**src/rtl/pc_redirect_sched_pkg.sv**
```systemverilog
// Shared CPU definitions for next-PC selection: PC source encodings,
// redirect priorities and the redirect record passed between the encoder and scheduler.
package pc_redirect_sched_pkg;

    localparam int ADDR_W = 32;

    typedef enum logic [2:0] {
        PCSEL_PC4     = 3'd0,
        PCSEL_TARGET  = 3'd1,
        PCSEL_CORRECT = 3'd2,
        PCSEL_EPC     = 3'd3,
        PCSEL_MEMPC   = 3'd4,
        PCSEL_EXCEPT  = 3'd5,
        PCSEL_HOLD    = 3'd7
    } pc_sel_e;

    // Numeric order matters: a larger value beats a smaller one.
    typedef enum logic [2:0] {
        PRIO_NONE    = 3'd0,
        PRIO_CORRECT = 3'd1,
        PRIO_MEMPC   = 3'd2,
        PRIO_EPC     = 3'd3,
        PRIO_EXCEPT  = 3'd4
    } redirect_prio_e;

    typedef enum logic {
        ST_IDLE = 1'b0,
        ST_HOLD = 1'b1
    } sched_state_e;

    typedef struct packed {
        redirect_prio_e    prio;
        pc_sel_e           sel;
        logic [ADDR_W-1:0] target;
    } redirect_t;

    localparam redirect_t REDIRECT_NONE = '{prio: PRIO_NONE, sel: PCSEL_PC4, target: '0};

endpackage

```
**src/rtl/pc_redirect_sched_prio_enc.sv**
```systemverilog
// Fixed-priority encoder: collapses the four redirect request ports into the
// single highest-priority redirect seen this cycle.
module redirect_prio_enc
    import pc_redirect_sched_pkg::*;
(
    input  logic              exc_valid,
    input  logic [ADDR_W-1:0] exc_target,
    input  logic              eret_valid,
    input  logic [ADDR_W-1:0] eret_target,
    input  logic              refetch_valid,
    input  logic [ADDR_W-1:0] refetch_target,
    input  logic              mispred_valid,
    input  logic [ADDR_W-1:0] mispred_target,
    output redirect_t         req
);

    always_comb begin
        req = REDIRECT_NONE;
        if (exc_valid) begin
            req = '{prio: PRIO_EXCEPT, sel: PCSEL_EXCEPT, target: exc_target};
        end else if (eret_valid) begin
            req = '{prio: PRIO_EPC, sel: PCSEL_EPC, target: eret_target};
        end else if (refetch_valid) begin
            req = '{prio: PRIO_MEMPC, sel: PCSEL_MEMPC, target: refetch_target};
        end else if (mispred_valid) begin
            req = '{prio: PRIO_CORRECT, sel: PCSEL_CORRECT, target: mispred_target};
        end
    end

endmodule

```
**src/rtl/pc_redirect_sched.sv**
```systemverilog
// Fetch PC register and next-PC scheduler for PRE_IF: applies redirects, BPU
// predictions or sequential PCs, buffering a redirect while fetch is stalled.
module pc_redirect_sched
    import pc_redirect_sched_pkg::*;
#(
    parameter int              PC_W     = 32,
    parameter logic [PC_W-1:0] RESET_PC = 32'hBFC0_0000
) (
    input  logic            clk,
    input  logic            rst,
    input  logic            fetch_ready,
    input  logic            exc_valid,
    input  logic [PC_W-1:0] exc_target,
    input  logic            eret_valid,
    input  logic [PC_W-1:0] eret_target,
    input  logic            refetch_valid,
    input  logic [PC_W-1:0] refetch_target,
    input  logic            mispred_valid,
    input  logic [PC_W-1:0] mispred_target,
    input  logic            bpu_valid,
    input  logic [PC_W-1:0] bpu_target,
    output logic [PC_W-1:0] pc,
    output logic [2:0]      pc_sel,
    output logic            redirect_flush,
    output logic            redirect_pending
);

    sched_state_e    state, state_next;
    redirect_t       new_req, pend_req, pend_next, cand;
    logic            cand_valid;
    logic [PC_W-1:0] pc_next;
    logic            flush_next;
    pc_sel_e         sel_c;

    redirect_prio_enc u_prio_enc (
        .exc_valid      (exc_valid),
        .exc_target     (exc_target),
        .eret_valid     (eret_valid),
        .eret_target    (eret_target),
        .refetch_valid  (refetch_valid),
        .refetch_target (refetch_target),
        .mispred_valid  (mispred_valid),
        .mispred_target (mispred_target),
        .req            (new_req)
    );

    // A new request replaces the buffered one when at least as urgent; ties go
    // to the new one because the younger pipeline event is authoritative.
    always_comb begin
        cand = new_req;
        if (state == ST_HOLD &&
            (new_req.prio == PRIO_NONE || new_req.prio < pend_req.prio)) begin
            cand = pend_req;
        end
    end

    assign cand_valid = (cand.prio != PRIO_NONE);

    always_comb begin
        state_next = state;
        pend_next  = pend_req;
        pc_next    = pc;
        flush_next = 1'b0;
        sel_c      = PCSEL_PC4;
        if (fetch_ready) begin
            if (cand_valid) begin
                pc_next    = cand.target;
                sel_c      = cand.sel;
                flush_next = 1'b1;
                state_next = ST_IDLE;
                pend_next  = REDIRECT_NONE;
            end else if (bpu_valid) begin
                pc_next = bpu_target;
                sel_c   = PCSEL_TARGET;
            end else begin
                pc_next = pc + PC_W'(4);
            end
        end else if (cand_valid) begin
            // BPU predictions are not buffered; pc stays put so the BPU re-predicts.
            pend_next  = cand;
            state_next = ST_HOLD;
            sel_c      = PCSEL_HOLD;
        end
    end

    assign pc_sel = sel_c;

    always_ff @(posedge clk) begin
        if (rst) begin
            state            <= ST_IDLE;
            pend_req         <= REDIRECT_NONE;
            pc               <= RESET_PC;
            redirect_flush   <= 1'b0;
            redirect_pending <= 1'b0;
        end else begin
            state            <= state_next;
            pend_req         <= pend_next;
            pc               <= pc_next;
            redirect_flush   <= flush_next;
            redirect_pending <= (state_next == ST_HOLD);
        end
    end

endmodule

```
**config.mk**
```make
export PLATFORM = asap7
export DESIGN_NAME = pc_redirect_sched
export DESIGN_NICKNAME = d
export VERILOG_FILES = /design/src/rtl/pc_redirect_sched_pkg.sv /design/src/rtl/pc_redirect_sched_prio_enc.sv /design/src/rtl/pc_redirect_sched.sv
export SDC_FILE = /design/constraint.sdc
export NUM_CORES = 1
export LEC_CHECK = 0
export ABC_AREA = 0
export BUFFER_PORTS_ARGS = -buffer_cell BUFx2_ASAP7_75t_R
export CORE_MARGIN = 2
export CORE_UTILIZATION = 55
export CORNER = WC
export CTS_BUF_LIST = BUFx8_ASAP7_75t_R
export DETAILED_ROUTE_END_ITERATION = 7
export PLACE_DENSITY = 0.88
export SLEW_MARGIN = 20
export SYNTH_ARGS = -nofsm -noshare
export SYNTH_HDL_FRONTEND = slang
export SYNTH_SLANG_ARGS = --single-unit
```
**constraint.sdc**
```tcl
# times in ps, capacitances in fF
create_clock -name clk -period 890 [get_ports clk]
set_input_delay 178 -clock clk [delete_from_list [all_inputs] [get_ports clk]]
set_output_delay 178 -clock clk [all_outputs]
set_load 1 [all_outputs]
```
**asap7_excerpts/config.mk**
```make
# From asap7/config.mk (excerpt)
# A value set with ?= is a default, which the design's own settings replace.
export DONT_USE_CELLS          = *x1p*_ASAP7* *xp*_ASAP7*
export DONT_USE_CELLS          += SDF* ICG*
export IO_PLACER_H             ?= M4
export IO_PLACER_V             ?= M5
export MIN_ROUTING_LAYER       ?= M2
export MIN_CLK_ROUTING_LAYER   ?= M4
export MAX_ROUTING_LAYER       ?= M7
```
**asap7_excerpts/tech.lef**
```lef
# From asap7/lef/asap7_tech_1x_201209.lef (excerpt)
LAYER M2
  TYPE ROUTING ;
  DIRECTION HORIZONTAL ;
  WIDTH 0.018 ;
  PITCH 0.045 0.036 ;
END M2
LAYER M3
  TYPE ROUTING ;
  DIRECTION VERTICAL ;
  PITCH 0.036 ;
  WIDTH 0.018 ;
END M3
LAYER M4
  TYPE ROUTING ;
  DIRECTION HORIZONTAL ;
  PITCH 0.048 ;
  WIDTH 0.024 ;
END M4
LAYER M5
  TYPE ROUTING ;
  DIRECTION VERTICAL ;
  PITCH 0.048 ;
  WIDTH 0.024 ;
END M5
LAYER M6
  TYPE ROUTING ;
  DIRECTION HORIZONTAL ;
  PITCH 0.064 ;
  WIDTH 0.032 ;
END M6
LAYER M7
  TYPE ROUTING ;
  DIRECTION VERTICAL ;
  PITCH 0.064 ;
  WIDTH 0.032 ;
  TYPE ROUTING ;
  DIRECTION VERTICAL ;
END M7
# From asap7/lef/asap7sc7p5t_28_R_1x_220121a.lef (excerpt)
SITE asap7sc7p5t
  CLASS CORE ;
  SIZE 0.054 BY 0.270 ;
END asap7sc7p5t
```
**asap7_excerpts/setRC.tcl**
```tcl
# From asap7/setRC.tcl (excerpt)
# kohm/um and fF/um, for estimates until the routed wires are extracted.
set_layer_rc -layer M2 -resistance 4.62311E-02 -capacitance 1.84542E-01
set_layer_rc -layer M3 -resistance 3.63251E-02 -capacitance 1.53955E-01
set_layer_rc -layer M4 -resistance 2.03083E-02 -capacitance 1.89434E-01
set_layer_rc -layer M5 -resistance 1.93005E-02 -capacitance 1.71593E-01
set_layer_rc -layer M6 -resistance 1.18619E-02 -capacitance 1.76146E-01
set_layer_rc -layer M7 -resistance 1.25311E-02 -capacitance 1.47030E-01
set_wire_rc -signal -resistance 3.23151E-02 -capacitance 1.73323E-01
set_wire_rc -clock -resistance 5.13971E-02 -capacitance 1.44549E-01
```
**asap7_excerpts/cells.lib**
```liberty
/* Excerpt of the cell library that the flow read, with its values unchanged. Cells: for some kinds
   of gate, the type with the most total area after synthesis. Some cells of the worst setup path
   after layout are included. Some of that path's arcs have their delay table, in full. All files
   have the units and conditions of the first. Everything else is left out. */
/* asap7/lib/NLDM/asap7sc7p5t_AO_RVT_SS_nldm_211120.lib.gz */
library (asap7sc7p5t_AO_RVT_SS_nldm_211120) {
  delay_model : table_lookup;
  capacitive_load_unit (1,ff);
  leakage_power_unit : "1pW";
  time_unit : "1ps";
  voltage_unit : "1V";
  nom_temperature : 100;
  nom_voltage : 0.63;
  operating_conditions (PVT_0P63V_100C) {
    process : 1;
    temperature : 100;
    voltage : 0.63;
  }
  cell (AO21x1_ASAP7_75t_R) {
    area : 0.08748;
    leakage_power () {
      value : 1595.57;
    }
    pin (Y) {
      direction : output;
      function : "(A1 * A2) + (B)";
    }
    pin (A1) {
      direction : input;
      capacitance : 0.514506;
    }
    pin (A2) {
      direction : input;
      capacitance : 0.528252;
    }
    pin (B) {
      direction : input;
      capacitance : 0.529141;
    }
  }
}
/* asap7/lib/NLDM/asap7sc7p5t_OA_RVT_SS_nldm_211120.lib.gz */
library (asap7sc7p5t_OA_RVT_SS_nldm_211120) {
  lu_table_template (delay_template_7x7_x1) {
    variable_1 : input_net_transition;
    variable_2 : total_output_net_capacitance;
  }
  cell (OA21x2_ASAP7_75t_R) {
    area : 0.10206;
    pin (Y) {
      direction : output;
      function : "(A1 * B) + (A2 * B)";
      timing () {
        related_pin : "A2";
        timing_sense : positive_unate;
        timing_type : combinational;
        cell_rise (delay_template_7x7_x1) {
          index_1 ("5, 10, 20, 40, 80, 160, 320");
          index_2 ("1.44, 2.88, 5.76, 11.52, 23.04, 46.08, 92.16");
          values ( \
            "29.5848, 35.3592, 45.4641, 64.3641, 101.466, 175.329, 322.85", \
            "31.1378, 36.9426, 47.0642, 66.0335, 103.02, 176.994, 324.393", \
            "34.4244, 40.1702, 50.2731, 69.1992, 106.305, 180.182, 327.698", \
            "40.7443, 46.4653, 56.5357, 75.4078, 112.544, 186.43, 333.962", \
            "50.5105, 56.3339, 66.6191, 85.5884, 122.577, 196.467, 344.012", \
            "64.0367, 69.9439, 80.5234, 99.415, 136.62, 210.302, 357.714", \
            "82.2653, 89.0499, 99.8085, 118.842, 156.047, 230.186, 377.94" \
          );
        }
      }
    }
    pin (A1) {
      direction : input;
      capacitance : 0.513005;
    }
    pin (A2) {
      direction : input;
      capacitance : 0.542924;
    }
    pin (B) {
      direction : input;
      capacitance : 0.531608;
    }
  }
}
/* asap7/lib/NLDM/asap7sc7p5t_SEQ_RVT_SS_nldm_220123.lib */
library (asap7sc7p5t_SEQ_RVT_SS_nldm_220123) {
  cell (DFFHQNx1_ASAP7_75t_R) {
    area : 0.2916;
    leakage_power () {
      value : 3148.24;
    }
    pin (QN) {
      direction : output;
      function : "IQN";
    }
    pin (CLK) {
      direction : input;
      capacitance : 0.446638;
    }
    pin (D) {
      direction : input;
      capacitance : 0.524726;
    }
    ff (IQN,IQNN) {
      clocked_on : "CLK";
      next_state : "!D";
    }
  }
}
/* asap7/lib/NLDM/asap7sc7p5t_SIMPLE_RVT_SS_nldm_211120.lib.gz */
library (asap7sc7p5t_SIMPLE_RVT_SS_nldm_211120) {
  lu_table_template (delay_template_7x7_x1) {
    variable_1 : input_net_transition;
    variable_2 : total_output_net_capacitance;
  }
  cell (AND2x2_ASAP7_75t_R) {
    area : 0.08748;
    leakage_power () {
      value : 2258.46;
    }
    pin (Y) {
      direction : output;
      function : "(A * B)";
    }
    pin (A) {
      direction : input;
      capacitance : 0.447496;
    }
    pin (B) {
      direction : input;
      capacitance : 0.490388;
    }
  }
  cell (NAND2x1_ASAP7_75t_R) {
    area : 0.08748;
    pin (Y) {
      direction : output;
      function : "(!A) + (!B)";
      timing () {
        related_pin : "A";
        timing_sense : negative_unate;
        timing_type : combinational;
        cell_rise (delay_template_7x7_x1) {
          index_1 ("5, 10, 20, 40, 80, 160, 320");
          index_2 ("0.72, 1.44, 2.88, 5.76, 11.52, 23.04, 46.08");
          values ( \
            "15.0962, 19.883, 29.2549, 47.7918, 84.6969, 158.391, 305.688", \
            "16.7544, 21.5823, 30.9931, 49.4975, 86.3887, 160.096, 307.408", \
            "20.3222, 25.1208, 34.5319, 53.1347, 90.0094, 163.691, 310.89", \
            "27.0473, 32.5429, 42.1174, 60.3528, 97.3364, 171.251, 318.23", \
            "36.5192, 44.0199, 56.3233, 75.6876, 112.783, 186.234, 333.076", \
            "49.6106, 59.9014, 76.6312, 102.907, 143.096, 216.843, 363.528", \
            "67.8863, 81.7722, 104.887, 140.586, 195.538, 278.349, 425.004" \
          );
        }
      }
    }
    pin (A) {
      direction : input;
      capacitance : 0.924899;
    }
    pin (B) {
      direction : input;
      capacitance : 0.924444;
    }
  }
}
```
== After elaboration in Yosys (flattened, before gate mapping) ==
Index checks and enable logic that the tools add are counted.

* Bits in registers: 72
* Latch bits: 0
* Memory bits (writable): 0
* Memory bits (read-only): 0
* Bits of input ports: 168
* Output and inout port bits: 37
* Word-level logic and storage cells: 32
* Memories kept: 0

* Add/subtract/negate cells: 1
* Multipliers: 0
* Div/mod/pow operators: 0
* $lt $le $gt $ge: 1
* Equality and inequality tests: 0
* Shifts and indexed selects: 0
* Mux-type cells: 18
* Bitwise gates (word level): 1
* Reductions and logical operators: 5

{| class="wikitable"
|+ Operator list
! kind !! count
|-
| 38-bit two-way mux || 7
|-
| 32-bit two-way mux || 2
|-
| 36-bit two-way mux || 1
|-
| 32-bit by 3-bit adder with 32-bit output, second input constant || 1
|-
| 3-bit two-way mux || 3
|-
| 1-bit two-way mux || 5
|-
| 3-bit logical NOT || 1
|-
| 3-bit < comparator || 1
|-
| 3-bit nonzero test || 1
|-
| 2-bit OR reduction || 1
|-
| 1-bit logical AND || 1
|-
| 1-bit logical OR || 1
|-
| 1-bit NOT || 1
|}

== Longest topological paths before layout ==
* Depth in word-level cells: 11
* Mapped depth: 9
* Depth with buffers taken out: 6

== Modules after synthesis ==
Synthesis repeated with hierarchy kept, for this count alone.

* Cells, all modules: 788
* Area, all modules: 89.375 sq um

{| class="wikitable"
|+ By module, submodules not included
! module !! times used !! cells an instance !! area each (sq um) !! sequential area each (sq um)
|-
| pc_redirect_sched || 1 || 597 || 70.261 || 20.995
|-
| redirect_prio_enc || 1 || 191 || 19.114 || 0.000
|}

== Worst setup path before layout ==
Ideal clock, no wire load.

* Path type: input to output
* From: input port refetch_valid
* To: output port pc_sel[0]
* Data arrival time: 569.3 ps
* Required time: 712.0 ps
* Path slack: 142.7 ps
* Stages: 9
* Path buffers: 3
* Cell sequence: BUFx6f -> AOI211x1 -> OR4x1 -> AO221x1 -> NAND3x1 -> BUFx4f -> BUFx4f -> AO21x1 -> OA21x2

* Cells in the longest elaborated chain, start to end: 10
* Elaborated cells between the ends (all ways): 12
* Classes of those cells: order compare: 1; mux: 7; reduce/logical: 4

{| class="wikitable"
|+ Ends and longest elaborated chain
! what !! line !! source
|-
| start: declaration || pc_redirect_sched.sv:16 || <nowiki>input logic refetch_valid,</nowiki>
|-
| 38-bit two-way mux * || pc_redirect_sched_prio_enc.sv:23 || <nowiki>end else if (refetch_valid) begin</nowiki>
|-
| 38-bit two-way mux * || pc_redirect_sched_prio_enc.sv:21 || <nowiki>end else if (eret_valid) begin</nowiki>
|-
| 38-bit two-way mux * || pc_redirect_sched_prio_enc.sv:19 || <nowiki>if (exc_valid) begin</nowiki>
|-
| 3-bit < comparator / 3-bit logical NOT (equally long branches) || pc_redirect_sched.sv:52 || <nowiki>(new_req.prio == PRIO_NONE || new_req.prio < pend_req.prio)) begin</nowiki>
|-
| 1-bit logical OR || pc_redirect_sched.sv:52 ||
|-
| 1-bit logical AND || pc_redirect_sched.sv:51 || <nowiki>if (state == ST_HOLD &&</nowiki>
|-
| 38-bit two-way mux * || pc_redirect_sched.sv:51 ||
|-
| 3-bit nonzero test || pc_redirect_sched.sv:57 || <nowiki>assign cand_valid = (cand.prio != PRIO_NONE);</nowiki>
|-
| 3-bit two-way mux (on tied branches) || pc_redirect_sched.sv:78, pc_redirect_sched.sv:66 ||
|-
| 3-bit two-way mux * || pc_redirect_sched.sv:65 || <nowiki>if (fetch_ready) begin</nowiki>
|-
| end: declaration || pc_redirect_sched.sv:23 || <nowiki>output logic [2:0] pc_sel,</nowiki>
|}

Mark *: on every way between the ends. The rest lies on a longest branch, timed or not.

== Final worst setup path ==
* From: input port refetch_valid
* To: output port pc_sel[1]

The elaborated chain is that of the path after synthesis.

== Cells and area after synthesis, for the excerpt's cell types ==
{| class="wikitable"
|+ Cells by type
! library cell !! count !! area (sq um)
|-
| DFFHQNx1 || 72 || 20.995
|-
| AND2x2 || 99 || 8.661
|-
| AO21x1 || 75 || 6.561
|-
| OA21x2 || 55 || 5.613
|-
| NAND2x1 || 25 || 2.187
|-
| other types (30) || 433 || 45.767
|-
| all cells || 759 || 89.784
|}

== Cell delays on the worst setup path of the routed design ==
With extracted wires. A load is pins plus wire; the timer also models wire resistance, so a delay can differ from the table's value at that load.

* Path type: input to output
* Input arrival: 178.0 ps

{| class="wikitable"
|+ Arcs
! library cell !! pins !! edges !! wire delay to the input (ps) !! input transition (ps) !! fanout !! output load (fF) !! cell delay (ps)
|-
| BUFx2 || A to Y || rise to rise || 0.1 || 0.2 || 9 || 8.03 || 44.3
|-
| AOI211x1 || A2 to Y || rise to fall || 1.4 || 65.0 || 1 || 0.78 || 39.7
|-
| OR4x1 || D to Y || fall to fall || 0.1 || 43.8 || 4 || 2.78 || 79.0
|-
| BUFx2 || A to Y || fall to fall || 0.4 || 44.2 || 22 || 14.89 || 74.7
|-
| NAND2x1 || A to Y || fall to rise || 0.3 || 86.9 || 2 || 1.23 || 43.1
|-
| OA21x2 || A2 to Y || rise to rise || 0.1 || 45.8 || 2 || 1.96 || 44.2
|-
| AOI21x1 || A2 to Y || rise to fall || 0.2 || 23.1 || 1 || 0.86 || 16.0
|-
| BUFx2 || A to Y || fall to fall || 0.1 || 34.9 || 1 || 1.58 || 38.6
|}

* Data arrival time: 560.3 ps
* Required time: 712.0 ps
* Path slack: 151.7 ps

==> results.toml <==
[run_status]
outcome = "completed"

[critical_path]
critPathBufInv = 3
worstSetupStartpoint = "refetch_valid"
r2r_slack_ps = 245
cp_slowest_cell = "OR4x1"
cp_max_fo = 22
path_class = "in2out"
critPathRequiredTime_ps = 712
crit_path_frequent_cell = "BUFx2"
worstPathCellList = "BUFx2 -> AOI211x1 -> OR4x1 -> BUFx2 -> NAND2x1 -> OA21x2 -> AOI21x1 -> BUFx2"
reg2reg_to = "pc[28]$_SDFFE_PP1P_"
regToRegStartpoint = "pend_req[35]$_SDFFE_PP0P_"
path_delay_family = "buffers and inverters"
critPathCaptureType = "primary output"
critPathArrivalTime_ps = 560
r2r_cells = 7
critPathMaxStageDelay_ps = 79
startpoint_type = "primary input"

[layout]
area_growth_pct = 16.5
drive_gt1_frac = 0.515
fin_nets = 1079
fin_area_um2 = 105
n_antenna_cell = 0
fin_util = 0.663

[sta]
whs_ps = 86.0
maxSlewViolCount = 0
skew_ps = 4.12
finalCritPeriodShare = 0.830
period_needed_ps = 738
finalSetupViolCount = 0
hold_violations = 0
relSlewSlack = 0.272
timing.setup.tns_ps = 0
tightest_slew_ps = 233
max_freq_ghz = 1.35
rsz0062_at_grt = "no"
setup_ws_ps = 152

[drt]
drc = 0
dr_wl_m3_um = 945
detail_route.wl_per_cell_um = 2.42
via_per_inst = 7.75
routed_wl_um = 2430
drt-m2-wl_um = 879
vias = 7802
initialDrtViolationCount = 349
route.m4.wl_um = 507
first_pass_iters = 4
antenna_left = 0

[worst_hold_path]
holdPathEnd = "pend_req[6]$_SDFFE_PP0P_"
hold_depth = 1
hp-start = "pend_req[6]$_SDFFE_PP0P_"
hold_path.class = "reg2reg"

[synthesis]
ys_seq_elements = 72
syn_inst = 759
async_reset_ff_frac = 0
syn_area_per_cell_um2 = 0.118
synth_fp_nets = 927
yosysWarnings = 1
synth.distinct_cells = 35
synth_seq_area_share = 0.234
synth_area_um2 = 89.8
ys.flop_type = "DFFHQNx1"

[job]
drv_cap = 0

[place]
dp_worst_setup_slack_ps = 151
port_buffers = 204
placed_cell_area_um2 = 102
gp_congestion = 0.585
hpwl_um = 1920

[die]
core_area_um2 = 158
die_y_um = 16.8
fp.dieW_um = 16.8
start_util = 0.570
pin_count = 205
rows = 46
dieArea_um2 = 281

[global_route]
grt_usage = 0.100
overflow = 0
grt_max_degree = 67
grt_pass1_wl_um = 3710
grt_pass1_vias = 7016

[pwr]
irDropWorstVdd_v = 0.000961
pwr_density_cell_mw_per_mm2 = 2170
p_leak_nw = 1180

[cts]
cts_tree = "built"
cts.clk_slew.worst_paths_ps = 24
clkLatencyLatePin_ps = 76
cts_buffers = 9
postCtsSetupBuffers = 0
htreeDepth = 3
clk_path_buf_depth = 2
root_buffer = "BUFx8"
cts.sinks = 72
cts_resized = 0
hold_buffers = 0
## metal layers
metal | part of all wire | GRT usage
M3 | 0.39 | 0.161
M5 | 0.041 | 0.0282
M4 | 0.21 | 0.0749
M6 | 0 | 0
M2 | 0.36 | 0.233
M7 | 0 | 0
## where the power goes
part	switching [mW]	leakage [nW]	total (mW)	internal (mW)
clock	0.0275	36.5	0.0585	0.0309
combinational	0.0358	941	0.0780	0.0413
sequential	0.00616	203	0.0904	0.0841
## synthesized netlist by cell type, types with 3 or more instances
library cell   n  area share
AND2x2        99       0.096
AO21x1        75       0.073
DFFHQNx1      72        0.23
BUFx2         64       0.052
INVx1         55       0.027
OA21x2        55       0.063
AND3x1        38       0.037
OR3x1         38       0.037
OA211x2       28       0.036
AO221x1       25       0.041
NAND2x1       25       0.024
OAI21x1       24       0.031
AOI221x1      19       0.043
OR2x2         18       0.018
AOI21x1       17       0.022
NOR2x1        15       0.015
OR4x1         15       0.017
OA31x2        11       0.027
XNOR2x2       11       0.020
BUFx3         10      0.0097
AOI211x1       8       0.016
AOI22x1        7       0.011
AND4x1         4      0.0045
AO211x2        4       0.010
AO32x1         4      0.0052
BUFx4f         3      0.0039
BUFx6f         3      0.0049
OAI22x1        3      0.0049
## stage by stage
step                      std cells  power [mW]
after floorplan                 759       0.152
after global placement          990       0.170
after global routing           1007       0.233
after CTS                      1005       0.226
after detailed placement        990       0.170
final                          1007       0.227
## registers in the layout, indices dropped and copies added (netlist names)
signal and count:
pend_req 38, pc 32, redirect_flush 1, state 1
## area by class of cell
| type | instances | area, um2 |
|---|---|---|
| well taps | 92 | 2.68 |
| fillers | 855 | 53.0 |
| clock inverters | 5 | 0.292 |
| clock buffers | 10 | 1.75 |
| inverters | 55 | 2.48 |
| multi-input cells | 552 | 60.1 |
| flip-flops and latches | 72 | 21.0 |
| repair buffers | 221 | 16.3 |
## cell families after synthesis
group	Yosys count	synth area share
simple gates	257	0.257
flops	72	0.234
xor+xnor	11	0.0196
compound gates	284	0.392
buf+inv	135	0.0973
## how the worst max path moves through the flow
stage               cells after the start                   to
global route                            8            pc_sel[1]
floorplan                               9            pc_sel[0]
CTS                                     8            pc_sel[1]
finish                                  8            pc_sel[1]
detailed placement                      9  pc[31]$_SDFFE_PP1P_
global placement                        8  pc[28]$_SDFFE_PP1P_
## placed cells by master, fill, tap and decap left out
cell,n
AO32x1,4
OR3x1,38
BUFx8,10
AO31x2,2
AND2x4,1
NAND3x1,1
INVx1,51
AO221x1,25
INVx3,1
AO22x1,1
OA211x2,28
AO211x2,4
DFFHQNx1,72
AOI211x1,8
AND2x2,99
NOR2x1,15
BUFx2,217
BUFx5,1
BUFx6f,2
OR3x2,1
OA221x2,1
AND3x1,38
INVx2,8
AOI22x1,7
AOI221x1,19
OA31x2,11
AO21x1,75
OR4x1,15
NAND2x1,25
OAI22x1,3
BUFx3,1
OA21x2,55
AND4x1,4
OAI21x1,24
OR2x2,18
AOI21x1,17
XNOR2x2,11
NOR3x1,2
No activity file was read; power rests on OpenSTA's default activity.
